[config.mk]
export PLATFORM = ihp-sg13g2
export DESIGN_NAME = fetch_unit_flat
export DESIGN_NICKNAME = d
export VERILOG_FILES = /design/src/rtl/fetch_unit_if.sv /design/src/rtl/fetch_unit.sv /design/src/flat_wrapper.sv
export SDC_FILE = /design/constraint.sdc
export NUM_CORES = 1
export LEC_CHECK = 0
export ABC_AREA = 1
export BUFFER_PORTS_ARGS = -buffer_cell sg13g2_buf_2
export CAP_MARGIN = 20
export CORE_ASPECT_RATIO = 0.9
export CORE_MARGIN = 20
export CORE_UTILIZATION = 62
export CTS_CLUSTER_DIAMETER = 120
export DETAILED_ROUTE_END_ITERATION = 6
export PLACE_DENSITY = 0.85
export SYNTH_ARGS = -nofsm -noshare
export SYNTH_HDL_FRONTEND = slang
export SYNTH_SLANG_ARGS = --single-unit
[constraint.sdc]
create_clock -name clock -period 6 [get_ports clock]
set_clock_uncertainty 0.05 [all_clocks]
set_input_delay 0.3 -clock clock [delete_from_list [all_inputs] [get_ports clock]]
set_output_delay 0.3 -clock clock [all_outputs]
set_load 0.02 [all_outputs]
[src/rtl/fetch_unit_if.sv]
// Bundle of the fetch unit's memory-client port, execute-stage instruction port and redirect request.
// The fetch unit is the master; the host memory, the consumer and the redirect source are the slave side.
interface fetch_unit_if;
  logic [2:0]  cCommand;
  logic [31:0] cAddress;
  logic [31:0] cData;
  logic        hReady;
  logic        hSignal;
  logic [31:0] hData;

  // Valid/ready rule: an instruction moves on a clock edge where both instValid and instReady
  // are 1. instValid and the payload come only from registers and stay put until that transfer;
  // instReady may change freely. A redirect in the same cycle cancels the transfer.
  logic        instValid;
  logic        instReady;
  logic [31:0] instData;
  logic [31:0] instPC;
  logic        instFault;

  logic        redirectValid;
  logic [31:0] redirectPC;

  modport master (
    output cCommand, cAddress, cData, instValid, instData, instPC, instFault,
    input  hReady, hSignal, hData, instReady, redirectValid, redirectPC
  );

  modport slave (
    input  cCommand, cAddress, cData, instValid, instData, instPC, instFault,
    output hReady, hSignal, hData, instReady, redirectValid, redirectPC
  );
endinterface

[src/rtl/fetch_unit.sv]
// Instruction-fetch front end: one outstanding word read, a DEPTH-entry prefetch queue,
// branch redirect with flush, and fault entries for bus errors and misaligned PCs.
module fetch_unit #(
  parameter logic [31:0] RESET_PC    = 32'h800,
  parameter int          DEPTH       = 4,
  parameter int          COUNT_WIDTH = 64
) (
  input  logic                   clock,
  input  logic                   reset,
  fetch_unit_if.master           bus,
  output logic [1:0]             state,
  output logic [COUNT_WIDTH-1:0] tickCount
);
  localparam int PTR_W = $clog2(DEPTH);
  localparam int CNT_W = PTR_W + 1;

  localparam logic [2:0] MemoryInterfaceCommandNOP      = 3'd0;
  localparam logic [2:0] MemoryInterfaceCommandReadWord = 3'd1;

  typedef enum logic [1:0] {
    INIT  = 2'd0,
    ISSUE = 2'd1,
    WAIT  = 2'd2,
    HALT  = 2'd3
  } fetch_state_t;

  fetch_state_t            fsm;
  logic [31:0]             pc;
  logic [2:0]              command;
  logic [31:0]             address;
  logic                    discard;
  logic [COUNT_WIDTH-1:0]  ticks;

  logic [31:0]             q_pc   [DEPTH];
  logic [31:0]             q_data [DEPTH];
  logic [DEPTH-1:0]        q_fault;
  logic [PTR_W-1:0]        rd_ptr;
  logic [PTR_W-1:0]        wr_ptr;
  logic [CNT_W-1:0]        count;

  logic                    redirect;
  logic                    completion;
  logic                    has_room;
  logic                    pop;
  logic                    push;
  logic [31:0]             push_pc;
  logic [31:0]             push_data;
  logic                    push_fault;

  always_comb begin
    redirect   = bus.redirectValid && (fsm != INIT);
    completion = (fsm == WAIT) && bus.hReady;
    // count never exceeds DEPTH, a power of two, so its top bit is set only when full.
    has_room   = !count[CNT_W-1];
    pop        = (count != '0) && bus.instReady && !redirect;
    push       = 1'b0;
    push_pc    = pc;
    push_data  = bus.hData;
    push_fault = bus.hSignal;
    if (!redirect) begin
      if ((fsm == ISSUE) && (pc[1:0] != 2'b00) && has_room) begin
        push       = 1'b1;
        push_data  = 32'd0;
        push_fault = 1'b1;
      end else if (completion && !discard) begin
        push = 1'b1;
      end
    end
  end

  always_ff @(posedge clock) begin
    if (push) begin
      q_pc[wr_ptr]    <= push_pc;
      q_data[wr_ptr]  <= push_data;
      q_fault[wr_ptr] <= push_fault;
    end
  end

  always_ff @(posedge clock) begin
    if (reset) begin
      fsm     <= INIT;
      pc      <= RESET_PC;
      command <= MemoryInterfaceCommandNOP;
      address <= 32'd0;
      discard <= 1'b0;
      ticks   <= '0;
      rd_ptr  <= '0;
      wr_ptr  <= '0;
      count   <= '0;
    end else begin
      ticks <= (fsm == INIT) ? '0 : ticks + COUNT_WIDTH'(1);

      if (redirect) begin
        rd_ptr <= '0;
        wr_ptr <= '0;
        count  <= '0;
      end else begin
        if (push) wr_ptr <= wr_ptr + PTR_W'(1);
        if (pop)  rd_ptr <= rd_ptr + PTR_W'(1);
        count <= count + CNT_W'(push) - CNT_W'(pop);
      end

      case (fsm)
        INIT: begin
          pc      <= RESET_PC;
          command <= MemoryInterfaceCommandNOP;
          fsm     <= ISSUE;
        end
        ISSUE: begin
          if (redirect) begin
            pc <= bus.redirectPC;
          end else if (pc[1:0] == 2'b00) begin
            if ((command == MemoryInterfaceCommandNOP) && bus.hReady && has_room) begin
              address <= pc;
              command <= MemoryInterfaceCommandReadWord;
              fsm     <= WAIT;
            end
          end else if (has_room) begin
            fsm <= HALT;
          end
        end
        WAIT: begin
          if (redirect) begin
            pc <= bus.redirectPC;
            if (bus.hReady) begin
              command <= MemoryInterfaceCommandNOP;
              discard <= 1'b0;
              fsm     <= ISSUE;
            end else begin
              // The read already on the bus belongs to the old stream; swallow it when it lands.
              discard <= 1'b1;
            end
          end else if (bus.hReady) begin
            command <= MemoryInterfaceCommandNOP;
            discard <= 1'b0;
            if (discard) begin
              fsm <= ISSUE;
            end else if (bus.hSignal) begin
              fsm <= HALT;
            end else begin
              pc  <= pc + 32'd4;
              fsm <= ISSUE;
            end
          end
        end
        HALT: begin
          if (redirect) begin
            pc  <= bus.redirectPC;
            fsm <= ISSUE;
          end
        end
        default: fsm <= INIT;
      endcase
    end
  end

  assign bus.cCommand  = command;
  assign bus.cAddress  = address;
  assign bus.cData     = 32'd0;
  assign bus.instValid = (count != '0);
  assign bus.instPC    = q_pc[rd_ptr];
  assign bus.instData  = q_data[rd_ptr];
  assign bus.instFault = q_fault[rd_ptr];
  assign state         = fsm;
  assign tickCount     = ticks;
endmodule

[src/flat_wrapper.sv]
// flat-port wrapper written by rule: the top's interface ports become plain ports
module fetch_unit_flat 
#(
  parameter logic [31:0] RESET_PC    = 32'h800,
  parameter int          DEPTH       = 4,
  parameter int          COUNT_WIDTH = 64
)
  (clock, reset, state, tickCount, bus_cCommand, bus_cAddress, bus_cData, bus_instValid, bus_instData, bus_instPC, bus_instFault, bus_hReady, bus_hSignal, bus_hData, bus_instReady, bus_redirectValid, bus_redirectPC);
  fetch_unit_if bus_i ();
  input  logic clock;
  input  logic reset;
  output logic [1:0] state;
  output logic [COUNT_WIDTH-1:0] tickCount;
  output wire logic [$bits(bus_i.cCommand)-1:0] bus_cCommand;
  output wire logic [$bits(bus_i.cAddress)-1:0] bus_cAddress;
  output wire logic [$bits(bus_i.cData)-1:0] bus_cData;
  output wire logic [$bits(bus_i.instValid)-1:0] bus_instValid;
  output wire logic [$bits(bus_i.instData)-1:0] bus_instData;
  output wire logic [$bits(bus_i.instPC)-1:0] bus_instPC;
  output wire logic [$bits(bus_i.instFault)-1:0] bus_instFault;
  input wire logic [$bits(bus_i.hReady)-1:0] bus_hReady;
  input wire logic [$bits(bus_i.hSignal)-1:0] bus_hSignal;
  input wire logic [$bits(bus_i.hData)-1:0] bus_hData;
  input wire logic [$bits(bus_i.instReady)-1:0] bus_instReady;
  input wire logic [$bits(bus_i.redirectValid)-1:0] bus_redirectValid;
  input wire logic [$bits(bus_i.redirectPC)-1:0] bus_redirectPC;
  assign bus_cCommand = bus_i.cCommand;
  assign bus_cAddress = bus_i.cAddress;
  assign bus_cData = bus_i.cData;
  assign bus_instValid = bus_i.instValid;
  assign bus_instData = bus_i.instData;
  assign bus_instPC = bus_i.instPC;
  assign bus_instFault = bus_i.instFault;
  assign bus_i.hReady = bus_hReady;
  assign bus_i.hSignal = bus_hSignal;
  assign bus_i.hData = bus_hData;
  assign bus_i.instReady = bus_instReady;
  assign bus_i.redirectValid = bus_redirectValid;
  assign bus_i.redirectPC = bus_redirectPC;
  fetch_unit #(.RESET_PC(RESET_PC), .DEPTH(DEPTH), .COUNT_WIDTH(COUNT_WIDTH)) u_core (.clock(clock), .reset(reset), .bus(bus_i), .state(state), .tickCount(tickCount));
endmodule
* Yosys cells after proc, flatten, opt, wreduce, memory -nomap -nowiden
Memory sizes are Yosys's and may differ from the RTL's. A register that Yosys moved wholly into a read port is not among the register bits. Cells that the tools add are included. Widths: inputs -> output; s select.
Cells by class: $add $sub $neg 6, $lt $le $gt $ge 3, eq/ne operators 14, muxes and demuxes 43, bitwise gates (word level) 1, reduce and logical (&&, ||, !) cells 29
Operators with widths (count):
- $mux 32 | 7
- $pmux 32 s3 | 1
- $add 64x1->64 const B | 1
- $add 32x3->32 const B | 1
- $mux 2 | 14
- $mux 1 | 12
- $mux 3 | 4
- $logic_and 1x1->1 | 10
- $reduce_and 5->1 | 2
- $ne 3x3->1 const B | 3
- $pmux 3 s3 | 1
- $ne 2x2->1 const B | 4
- $pmux 2 s4 | 1
- $reduce_and 4->1 | 2
- $lt 2x3->1 const B | 2
- $ne 3x2->1 const B | 2
- $reduce_bool 2->1 | 3
- $reduce_bool 3->1 | 2
- $reduce_or 2->1 | 3
- $add 2x1->2 const B | 2
- $bwmux 4 | 1
- $eq 2x2->1 const B | 2
- $logic_not 2->1 | 2
- $ne 2x1->1 const B | 2
- other kinds (10) | 12
Storage, ports and cells: register bits 145, RAM bits 256, bits of input ports 70, output and inout bits 199, memories 2
Memories:
- u_core.q_data | words 4, bits a word 32, rd ports 1, clocked after Yosys merged registers in 1, write ports 1, RTL line fetch_unit.sv:35 | logic [31:0] q_data [DEPTH];
- u_core.q_pc | words 4, bits a word 32, rd ports 1, clocked after Yosys merged registers in 1, write ports 1, RTL line fetch_unit.sv:34 | logic [31:0] q_pc [DEPTH];

* Logic depth before layout (Yosys ltp)
Gate-level depths: netlist of the first run.
word-level depth 8, gate-level depth with buffers 27, gate-level depth less buffers 26

* Least setup slack after synthesis of the first run
No wires, ideal clock.
kind register to register, start register u_core.pc[3], end register u_core.pc[31], library setup time 0.124 ns, data arrival time 2.268 ns, path slack 3.559 ns, stages on the path, launching flop included 24, path buffers 7, clock period less this slack 2.441 ns, cells stage by stage dfrbpq_1 buf_8 nand3_1 buf_2 nor3_1 nand4_1 buf_2 nor3_1 nand4_1 buf_2 nor3_2 nand4_1 buf_2 nor3_2 nand4_1 buf_4 nor3_1 buf_4 nand3_1 nand2_1 nand2_1 nand2_1 nand2_1 a21oi_1
Between the ends: cells in the longest elaborated chain, start to end 6
RTL lines:
- start: declaration | RTL line fetch_unit.sv:28 | logic [31:0] pc;
- start signal: assignment | RTL line fetch_unit.sv:111 | pc <= bus.redirectPC;
- start signal: assignment | RTL line fetch_unit.sv:124 | pc <= bus.redirectPC;
- start signal: assignment | RTL line fetch_unit.sv:141 | pc <= pc + 32'd4;
- $add 32x3->32 | RTL line fetch_unit.sv:141
- $mux 32 | RTL line fetch_unit.sv:138 | end else if (bus.hSignal) begin
- $mux 32 | RTL line fetch_unit.sv:136 | if (discard) begin
- $mux 32 | RTL line fetch_unit.sv:133 | end else if (bus.hReady) begin
- $mux 32 | RTL line fetch_unit.sv:123 | if (redirect) begin
- $pmux 32 s3 | RTL line fetch_unit.sv:103 | case (fsm)
Every way passes these cells. The select of a mux whose other input is x is not followed. A chain may end at the register's enable or synchronous reset.

* Worst setup path after layout of the first run
start register u_core.pc[2], end register u_core.pc[29]
The elaborated chain is that of the path after synthesis.

==> results of run 1 <==
-- routing by layer --
layer   wire (um)  GRT usage, %  share of wire, %
Metal2      37300         30.14                52
Metal3      31260         18.68                44
Metal4       2713        0.2216               3.8
Metal5         41             0             0.057
-- Yosys cell counts, types with 4 or more instances --
cell	n	area share, %
a21oi_1	293	7.7
a221oi_1	19	0.79
a22oi_1	71	2.2
and2_1	6	0.16
and3_1	5	0.18
buf_1	175	3.7
buf_2	7	0.18
buf_4	4	0.17
buf_8	4	0.27
dfrbpq_1	401	57
inv_1	112	1.8
inv_2	5	0.10
mux2_1	132	6.9
nand2_1	281	5.9
nand2_2	14	0.44
nand2b_1	23	0.60
nand3_1	30	0.78
nand4_1	13	0.41
nor2_1	153	3.2
nor2_2	9	0.28
nor2b_1	42	1.1
nor2b_2	4	0.15
nor3_1	52	1.4
nor3_2	8	0.38
o21ai_1	142	3.7
xnor2_1	16	0.67
-- registers in the layout (all words and copies together), names as in the netlist, named ones only --
register / cells
u_core.q_data: 128
u_core.wr_ptr: 2
u_core.q_fault: 4
u_core.bus.cCommand: 1
u_core.rd_ptr: 2
u_core.pc: 32
u_core.discard: 1
u_core.bus.cAddress: 32
u_core.state: 2
u_core.tickCount: 64
u_core.count: 3
u_core.q_pc: 128
-- cell families after synthesis --
kind of cell    synth area share (%)
compound gates                 14.49
xor+xnor                      0.7107
buf+inv                        6.140
flops                          56.58
mux                            6.898
other cells                  0.04181
simple gates                   15.14
-- how the worst max path moves through the flow --
| stage | to | cells past startpoint |
|---|---|---|
| floorplan | u_core.pc[31]$_SDFFE_PP0P_ | 23 |
| global placement | u_core.pc[31]$_SDFFE_PP0P_ | 16 |
| detailed placement | u_core.pc[29]$_SDFFE_PP0P_ | 16 |
| CTS | u_core.pc[29]$_SDFFE_PP0P_ | 16 |
| global route | u_core.pc[29]$_SDFFE_PP0P_ | 16 |
| finish | u_core.pc[29]$_SDFFE_PP0P_ | 16 |
-- area by class of cell --
cell class                 count  area, um2  share of cell area (%)
multi-input combinational   1324      12930                   30.41
sequential                   401      19640                   46.20
clock inverter                 1      5.443                 0.01280
tie                          435       3157                   7.424
timing repair buffer         402       3342                   7.859
inverter                     117      645.9                   1.519
clock buffer                  66       2798                   6.579
-- worst max-delay path, cell delays in order, from the launching register on --
cell and delay (ns):
dfrbpq_1 0.22, nand3_1 0.17, nor3_1 0.19, nand4_1 0.27, nor3_1 0.23, nand4_1 0.27
nor3_2 0.21, nand4_1 0.27, nor3_2 0.19, nand4_1 0.29, nor3_1 0.45, nand3_1 0.20
nand2_1 0.06, nand2_1 0.05, nand2_1 0.04, nand2_1 0.06, a21oi_1 0.07
-- stage by stage --
step	std cells	hold slack (ns)	setup WS, ns	instance area [um2]
2_1_floorplan	2467	0.2180	3.559	37860
3_3_place_gp	2679	0.2251	2.917	39720
3_5_place_dp	2679	0.2320	2.665	39720
4_1_cts	2746	0.09225	2.617	42520
5_1_grt	2746	0.09658	2.181	42520
6_report	2746	0.1181	2.582	42520
-- where the power goes --
part | switching (mW) | internal, mW
clock network | 0.775 | 1.48
registers | 0.137 | 4.11
logic | 0.834 | 0.463
total | 1.75 | 6.05
==> reports/results.tsv, run 1 <==
stage	metric	value	unit
yosys	yosysSeqAreaShare	56.58	%
cells_and_area	drive_gt1_share	12.38	%
place	io_buffers	234	
status	status	finished, final reports clean	
global_route	grt_max_degree	9	
clock_tree	post-cts-setup-buffers	0	
pwr	p_total	7.798	mW
drt	wire_per_inst	25.97	um
yosys	synth_cell_types	34	
timing	setup_violations	0	
clock_tree	clk_pin_slew	0.03	ns
die	num_io_pins	269	
critical_path	worstSetupStartpointType	register	
critical_path	r2r-start	u_core.pc[2]$_SDFFE_PP0P_	
drt	drt_iter0_drc	1025	
clock_tree	clockRootBuffer	buf_8	
drt	drt_wl_total	71320	um
timing	drv_fanout	0	
yosys	syn_area	34720	um2
drt	drc	0	
yosys	synth_area_per_cell	17.07	um2
timing	max_freq	0.2926	GHz
critical_path	r2r-end	u_core.pc[29]$_SDFFE_PP0P_	
pwr	power.leakage	1039	nW
die	die_w	289.5	um
timing	slew_violations	0	
critical_path	r2r_setup_slack	2.58	ns
timing	min_period	3.418	ns
global_route	antenna_found_initial	0	
critical_path	cp_data_arrival_time	3.58	ns
clock_tree	cts_buffer_depth	3	
timing	tightest_slew	0.4618	ns
pwr	powerDensity	183.4	nW/um2
place	place_congestion	0.5554	
drt	antenna_left	0	
cells_and_area	fin_nets	2811	
timing	rsz0062_at_grt	false	
global_route	grt_pass1_wl	110200	um
die	row_count	58	
job	cap_violations	0	
die	dieArea	76560	um2
critical_path	end_kind	register	
cells_and_area	final_cell_mix	401 x dfrbpq_1, 401 x tiehi, 293 x a21oi_1	
worst_hold_path	min_path_cells	2	
die	initial_core_util	63.57	%
critical_path	worstRegToRegCells	16	
worst_hold_path	min_to	u_core.pc[12]$_SDFFE_PP0P_	
clock_tree	post_cts_resized	0	
clock_tree	cts_inserted_buffers	60	
global_route	track_usage	11.93	%
yosys	syn-instance-count	2034	
die	die_height	264.5	um
worst_hold_path	min-delay-start	reset	
cells_and_area	antenna_cells	0	
clock_tree	cts_sinks	401	
timing	slew_headroom	81.58	%
die	taps	0	
clock_tree	holdBufCountCts	0	
critical_path	critPathLaunch	u_core.pc[2]$_SDFFE_PP0P_	
cells_and_area	final_util	77.86	%
clock_tree	clock_latency	0.34	ns
critical_path	crit_type	reg2reg	
timing	finalCritPeriodShare	56.96	%
die	coreArea	54620	um2
global_route	grt_pass1_vias	16048	
drt	num_vias	15890	
cells_and_area	syn_to_final_growth	22.47	%
timing	hold_violations	0	
yosys	yosys_warnings	1	
yosys	synth_top_flop_cell	dfrbpq_1	
drt	dr.pass1.iters	5	
clock_tree	cts_tree	built	
global_route	overflow	0	
cells_and_area	nFillCells	2164	
critical_path	crit_fanout	7	
worst_hold_path	min_path_type	in2reg	
pwr	peakVddDrop	3.292	mV
yosys	ys_ff_latch	401	
place	dp_hpwl	55050	um
clock_tree	h-tree-depth	3	
timing	setup-tns-final	0	ns
drt	via_per_inst	5.787	
critical_path	required	6.16	ns
(Power assumes the default switching activity.)
==> inputs of run 2 (changes only) <==
ABC_AREA = 0   (was 1)
CORE_UTILIZATION = 53   (was 62)
PLACE_DENSITY = 0.76   (was 0.85)
clock period = 2.9 ns   (was 6 ns; I/O delays follow)
==> reports/results.tsv, run 2 <==
stage	metric	value	unit
die	row_count	65	
die	initial_core_util	53.73	%
drt	num_vias	13418	
cells_and_area	final_cell_mix	401 x dfrbpq_1, 401 x tiehi, 266 x mux2_1	
yosys	syn_area	36370	um2
yosys	yosysTopAreaCellShare	54.01	%
cells_and_area	antenna_cells	0	
timing	min_period	2.219	ns
critical_path	worstSetupStartpointType	register	
drt	wl_metal3	31000	um
drt	drt_iter0_drc	585	
drt	wire_per_inst	29.97	um
worst_hold_path	min_to	u_core.pc[24]$_SDFFE_PP0P_	
die	taps	0	
global_route	track_usage	9.890	%
drt	antenna_left	0	
critical_path	r2r-end	u_core.tickCount[58]$_SDFF_PP0_	
die	coreArea	67700	um2
yosys	synth.most_common_cell	dfrbpq_1	
pwr	p_sw	2.361	mW
critical_path	worstRegToRegCells	6	
place	dp_hpwl	54980	um
timing	drv_fanout	0	
drt	dr.pass1.iters	4	
clock_tree	post_cts_resized	0	
timing	hold_violations	0	
yosys	synth_area_per_cell	21.50	um2
clock_tree	cts_sinks	401	
pwr	power.leakage	1807	nW
timing	slew_violations	0	
pwr	seqPwrFrac	57.8	%
critical_path	crit_type	reg2reg	
global_route	antenna_found_initial	0	
global_route	grt_pass1_wl	107400	um
worst_hold_path	min-delay-start	bus_redirectPC[24]	
critical_path	cp_data_arrival_time	2.38	ns
drt	drc	0	
pwr	netSwitchingFraction	16.97	%
die	dieArea	91210	um2
drt	via_per_inst	5.729	
clock_tree	h-tree-depth	3	
critical_path	r2r_setup_slack	0.68	ns
timing	slew_headroom	69.31	%
clock_tree	cts_tree	built	
die	die_w	316.1	um
cells_and_area	fin_nets	2407	
yosys	yosys_warnings	1	
clock_tree	holdBufCountCts	21	
clock_tree	cts_inserted_buffers	60	
cells_and_area	nFillCells	3154	
critical_path	crit_fanout	8	
place	place_congestion	0.5526	
timing	finalCritPeriodShare	76.50	%
cells_and_area	syn_to_final_growth	18.95	%
job	cap_violations	0	
yosys	synth.top_cells.by_area	dfrbpq_1 54%, mux2_1 13%, mux4_1 6.8%	
timing	tightest_slew	0.7695	ns
status	status	finished, final reports clean	
clock_tree	clk_pin_slew	0.03	ns
yosys	synth_top_flop_cell	dfrbpq_1	
place	io_buffers	234	
clock_tree	cts_buffer_depth	3	
timing	setup-tns-final	0	ns
yosys	synth_common_cells	401 x dfrbpq_1, 266 x mux2_1, 154 x buf_1, 107 x nand2_1, 85 x a21oi_1	
die	num_io_pins	269	
cells_and_area	final_util	63.91	%
pwr	peakVddDrop	4.547	mV
drt	drt-metal2-wl	38280	um
drt	metal4_length	903	um
worst_hold_path	min_path_cells	4	
timing	rsz0062_at_grt	false	
pwr	p_int	11.55	mW
timing	setup_violations	0	
pwr	pwr-share-clk	33.7	%
global_route	overflow	0	
clock_tree	clockRootBuffer	buf_8	
timing	max_freq	0.4507	GHz
yosys	synth_cell_types	38	
pwr	combinationalPowerShare	8.5	%
global_route	grt_pass1_vias	14653	
cells_and_area	drive_gt1_share	14.05	%
yosys	yosysSeqAreaShare	54.01	%
clock_tree	post-cts-setup-buffers	0	
yosys	yosys.area.top_type	dfrbpq_1	
critical_path	required	3.06	ns
yosys	ys_ff_latch	401	
global_route	grt_max_degree	9	
drt	drt_wl_total	70190	um
die	die_height	288.5	um
yosys	syn-instance-count	1692	
critical_path	r2r-start	u_core.tickCount[0]$_SDFF_PP0_	
worst_hold_path	min_path_type	in2reg	
pwr	powerDensity	321.6	nW/um2
clock_tree	clock_latency	0.34	ns
critical_path	end_kind	register	
run 2: area by class of cell:
type	count	area, um2	share of cell area [%]
clock inverter	1	5.443	0.01258
sequential	401	19640	45.41
multi-input combinational	1008	13950	32.23
timing repair buffer	405	3571	8.254
inverter	26	141.5	0.3271
clock buffer	66	2798	6.467
tie	435	3157	7.297
run 2: routing by layer:
layer,GRT usage (%),share of wire (%),up-vias
Metal1,-,-,7109
Metal4,0.1697,1.3,0
Metal2,24.22,55,6164
Metal3,15.91,44,145
Metal5,0,0,-
run 2: how the worst max path moves through the flow:
| stage | slack (ns) | cells after the start | startpoint | endpoint |
|---|---|---|---|---|
| floorplan | 1.39 | 10 | u_core.tickCount[0]$_SDFF_PP0_ | u_core.tickCount[50]$_SDFF_PP0_ |
| global route | 0.47 | 6 | u_core.tickCount[0]$_SDFF_PP0_ | u_core.tickCount[60]$_SDFF_PP0_ |
| finish | 0.68 | 6 | u_core.tickCount[0]$_SDFF_PP0_ | u_core.tickCount[58]$_SDFF_PP0_ |
| global placement | 0.78 | 6 | u_core.tickCount[0]$_SDFF_PP0_ | u_core.tickCount[57]$_SDFF_PP0_ |
| detailed placement | 0.69 | 6 | u_core.tickCount[0]$_SDFF_PP0_ | u_core.tickCount[59]$_SDFF_PP0_ |
| CTS | 0.67 | 6 | u_core.tickCount[0]$_SDFF_PP0_ | u_core.tickCount[58]$_SDFF_PP0_ |
run 2: worst max-delay path, stage by stage, from the launching register on:
cell and delay [ns]:
dfrbpq_1 0.24, nand4_1 0.37, nor4_2 0.43, nand4_1 0.52, buf_1 0.24, or3_1 0.17
a21oi_1 0.08
run 2: power groups by stage:
stage / logic [mW] / clock network (mW) / registers, mW
2_1_floorplan: 0.826 / 0 / 8.05
3_5_place_dp: 1.17 / 0 / 8.10
3_3_place_gp: 1.15 / 0 / 8.09
5_1_grt: 1.29 / 4.91 / 8.06
6_report: 1.19 / 4.69 / 8.04
4_1_cts: 1.20 / 4.72 / 8.04
run 2: through the flow:
| stage | hold slack [ns] | power (mW) | worst slack, ns | std cells | cell area [um2] |
|---|---|---|---|---|---|
| final | 0.03654 | 13.91 | 0.6814 | 2342 | 43260 |
| after global routing | 0.001661 | 14.26 | 0.4687 | 2342 | 43260 |
| after CTS | 0.0004415 | 13.96 | 0.6719 | 2342 | 43260 |
| after detailed placement | 0.2180 | 9.273 | 0.6913 | 2254 | 40120 |
| after global placement | 0.2143 | 9.244 | 0.7807 | 2254 | 40120 |
| after floorplan | 0.2049 | 8.871 | 1.393 | 2125 | 39510 |
run 2: kinds of logic after synthesis:
family                    after synthesis  synth area share [%]
buffers and inverters                 281                 7.603
other                                   2               0.03991
muxes                                 331                 20.08
AOI/OAI and AO/OA                     174                 4.684
and+or+nand+nor                       452                 11.54
DFF                                   401                 54.01
xor gates and xnor gates               51                 2.035
==> inputs of run 3 (changes only) <==
clock period = 1.9 ns   (was 2.9 ns; I/O delays follow)
==> reports/results.tsv, run 3 (synthesized netlist as in run 2, its figures left out) <==
stage	metric	value	unit
drt	via_per_inst	5.708	
clock_tree	clock_latency	0.34	ns
global_route	grt_use_metal3	15.90	%
drt	dr.pass1.iters	5	
critical_path	max_stage_delay	0.38	ns
critical_path	path_common_cell	buf_1	
timing	drv_fanout	0	
clock_tree	cts_tree	built	
global_route	top_usage_layer	Metal2	
timing	setup_violations	0	
die	initial_core_util	53.73	%
die	coreArea	67700	um2
critical_path	crit_type	in2reg	
die	dieArea	91210	um2
die	row_count	65	
cells_and_area	fin_nets	2476	
cells_and_area	syn_to_final_growth	21.72	%
status	status	finished, final reports clean	
timing	min_period	1.839	ns
timing	finalCritPeriodShare	96.79	%
critical_path	cp_data_arrival_time	2.01	ns
timing	setup-tns-final	0	ns
die	die_height	288.5	um
place	io_buffers	234	
die	die_w	316.1	um
pwr	p_total	21.28	mW
critical_path	worstSetupStartpointType	primary input	
clock_tree	cts_buffer_depth	3	
critical_path	required	2.07	ns
drt	antenna_left	0	
pwr	power.leakage	1763	nW
clock_tree	cts_inserted_buffers	60	
global_route	grt_pass1_wl	107700	um
global_route	grt_max_degree	9	
drt	drt_wl_total	71380	um
clock_tree	clk_pin_slew	0.03	ns
job	cap_violations	0	
global_route	antenna_found_initial	0	
critical_path	crit_fanout	8	
timing	hold_violations	0	
drt	drt_iter0_drc	716	
cells_and_area	final_cell_mix	401 x dfrbpq_1, 401 x tiehi, 266 x mux2_1	
worst_hold_path	min_path_type	in2reg	
drt	drc	0	
global_route	use_metal2	24.85	%
global_route	gr-usage-metal4	0.009175	%
critical_path	path_cells	dlygate4sd3_1, buf_2, buf_1, buf_1, buf_1, mux2_1, nand2_1, a21oi_1, a21o_1, dlygate4sd3_1	
global_route	grt_pass1_vias	14822	
global_route	overflow	0	
timing	slew_headroom	83.31	%
critical_path	end_kind	register	
clock_tree	clockRootBuffer	buf_8	
place	dp_hpwl	55490	um
global_route	track_usage	9.992	%
drt	wire_per_inst	29.61	um
critical_path	cp.buffers_inverters	6	
timing	tightest_slew	0.4185	ns
timing	rsz0062_at_grt	false	
drt	num_vias	13763	
cells_and_area	drive_gt1_share	14.64	%
timing	slew_violations	0	
die	num_io_pins	269	
critical_path	crit_slowest_cell	dlygate4sd3_1	
clock_tree	cts_sinks	401	
cells_and_area	antenna_cells	0	
place	place_congestion	0.5530	
pwr	powerDensity	480.8	nW/um2
pwr	peakVddDrop	15.52	mV
clock_tree	h-tree-depth	3	
die	taps	0	
timing	max_freq	0.5438	GHz
critical_path	cp_top_family	buffers and inverters	
[run 3: final timing paths]
| check | startpoint | endpoint | slack, ns | depth (start not counted) |
|---|---|---|---|---|
| hold / removal | bus_hData[30] | u_core.q_data[3][30]$_DFFE_PP_ | 0.03 | 3 |
| hold reg to reg | u_core.bus.cAddress[0]$_SDFFE_PP0P_ | u_core.bus.cAddress[0]$_SDFFE_PP0P_ | 0.23 | 1 |
| setup / recovery | bus_redirectValid | u_core.pc[15]$_SDFFE_PP0P_ | 0.06 | 10 |
| setup reg to reg | u_core.pc[2]$_SDFFE_PP0P_ | u_core.pc[15]$_SDFFE_PP0P_ | 0.08 | 8 |
[run 3: worst reg2reg max path, stage delays in order, from the launching register on]
cell and delay (ns):
dfrbpq_1 0.25, nand3_1 0.14, buf_4 0.12, nor4_1 0.20, buf_1 0.21, buf_1 0.14, a221oi_1 0.08, a21o_1 0.13
dlygate4sd3_1 0.38
[run 3: power breakdown]
part / total (mW) / switching [mW] / internal (mW)
logic: 1.89 / 0.953 / 0.934
clock network: 7.13 / 2.45 / 4.67
registers: 12.3 / 0.192 / 12.1
[run 3: final cells by class]
cell class | count | area (um2)
inverter | 26 | 141.5
multi-input combinational | 1008 | 13950
clock buffer | 66 | 2798
tie | 435 | 3157
timing repair buffer | 474 | 4574
clock inverter | 1 | 5.443
fill | 3120 | 23430
sequential | 401 | 19640
[run 3: per-stage QoR]
| stage | std cells | hold WS [ns] | util, % | instance area [um2] | setup slack [ns] |
|---|---|---|---|---|---|
| 2_1_floorplan | 2125 | 0.1549 | - | 39510 | 0.3935 |
| 3_3_place_gp | 2278 | 0.2130 | 59.67 | 40400 | 0.2670 |
| 3_5_place_dp | 2278 | 0.2175 | 59.67 | 40400 | 0.2197 |
| 4_1_cts | 2406 | 0.001275 | 65.29 | 44200 | 0.06134 |
| 5_1_grt | 2411 | 0.004929 | 65.40 | 44270 | 0.001360 |
| 6_report | 2411 | 0.02986 | 65.40 | 44270 | 0.06104 |
[run 3: metal layers]
layer   vias to the layer above  routed length (um)
Metal5                        -                   0
Metal4                        0                1404
Metal3                      247               31170
Metal2                     6257               38810
Metal1                     7259                   -
[run 3: what timing repair did]
action / 4_1_cts / 5_1_grt
hold endpoints to repair: 125 / 6
setup buffers: 0 / 2
hold buffers: 61 / 3
endpoints found under the setup margin: 0 / 2
gates resized for setup: 0 / 1
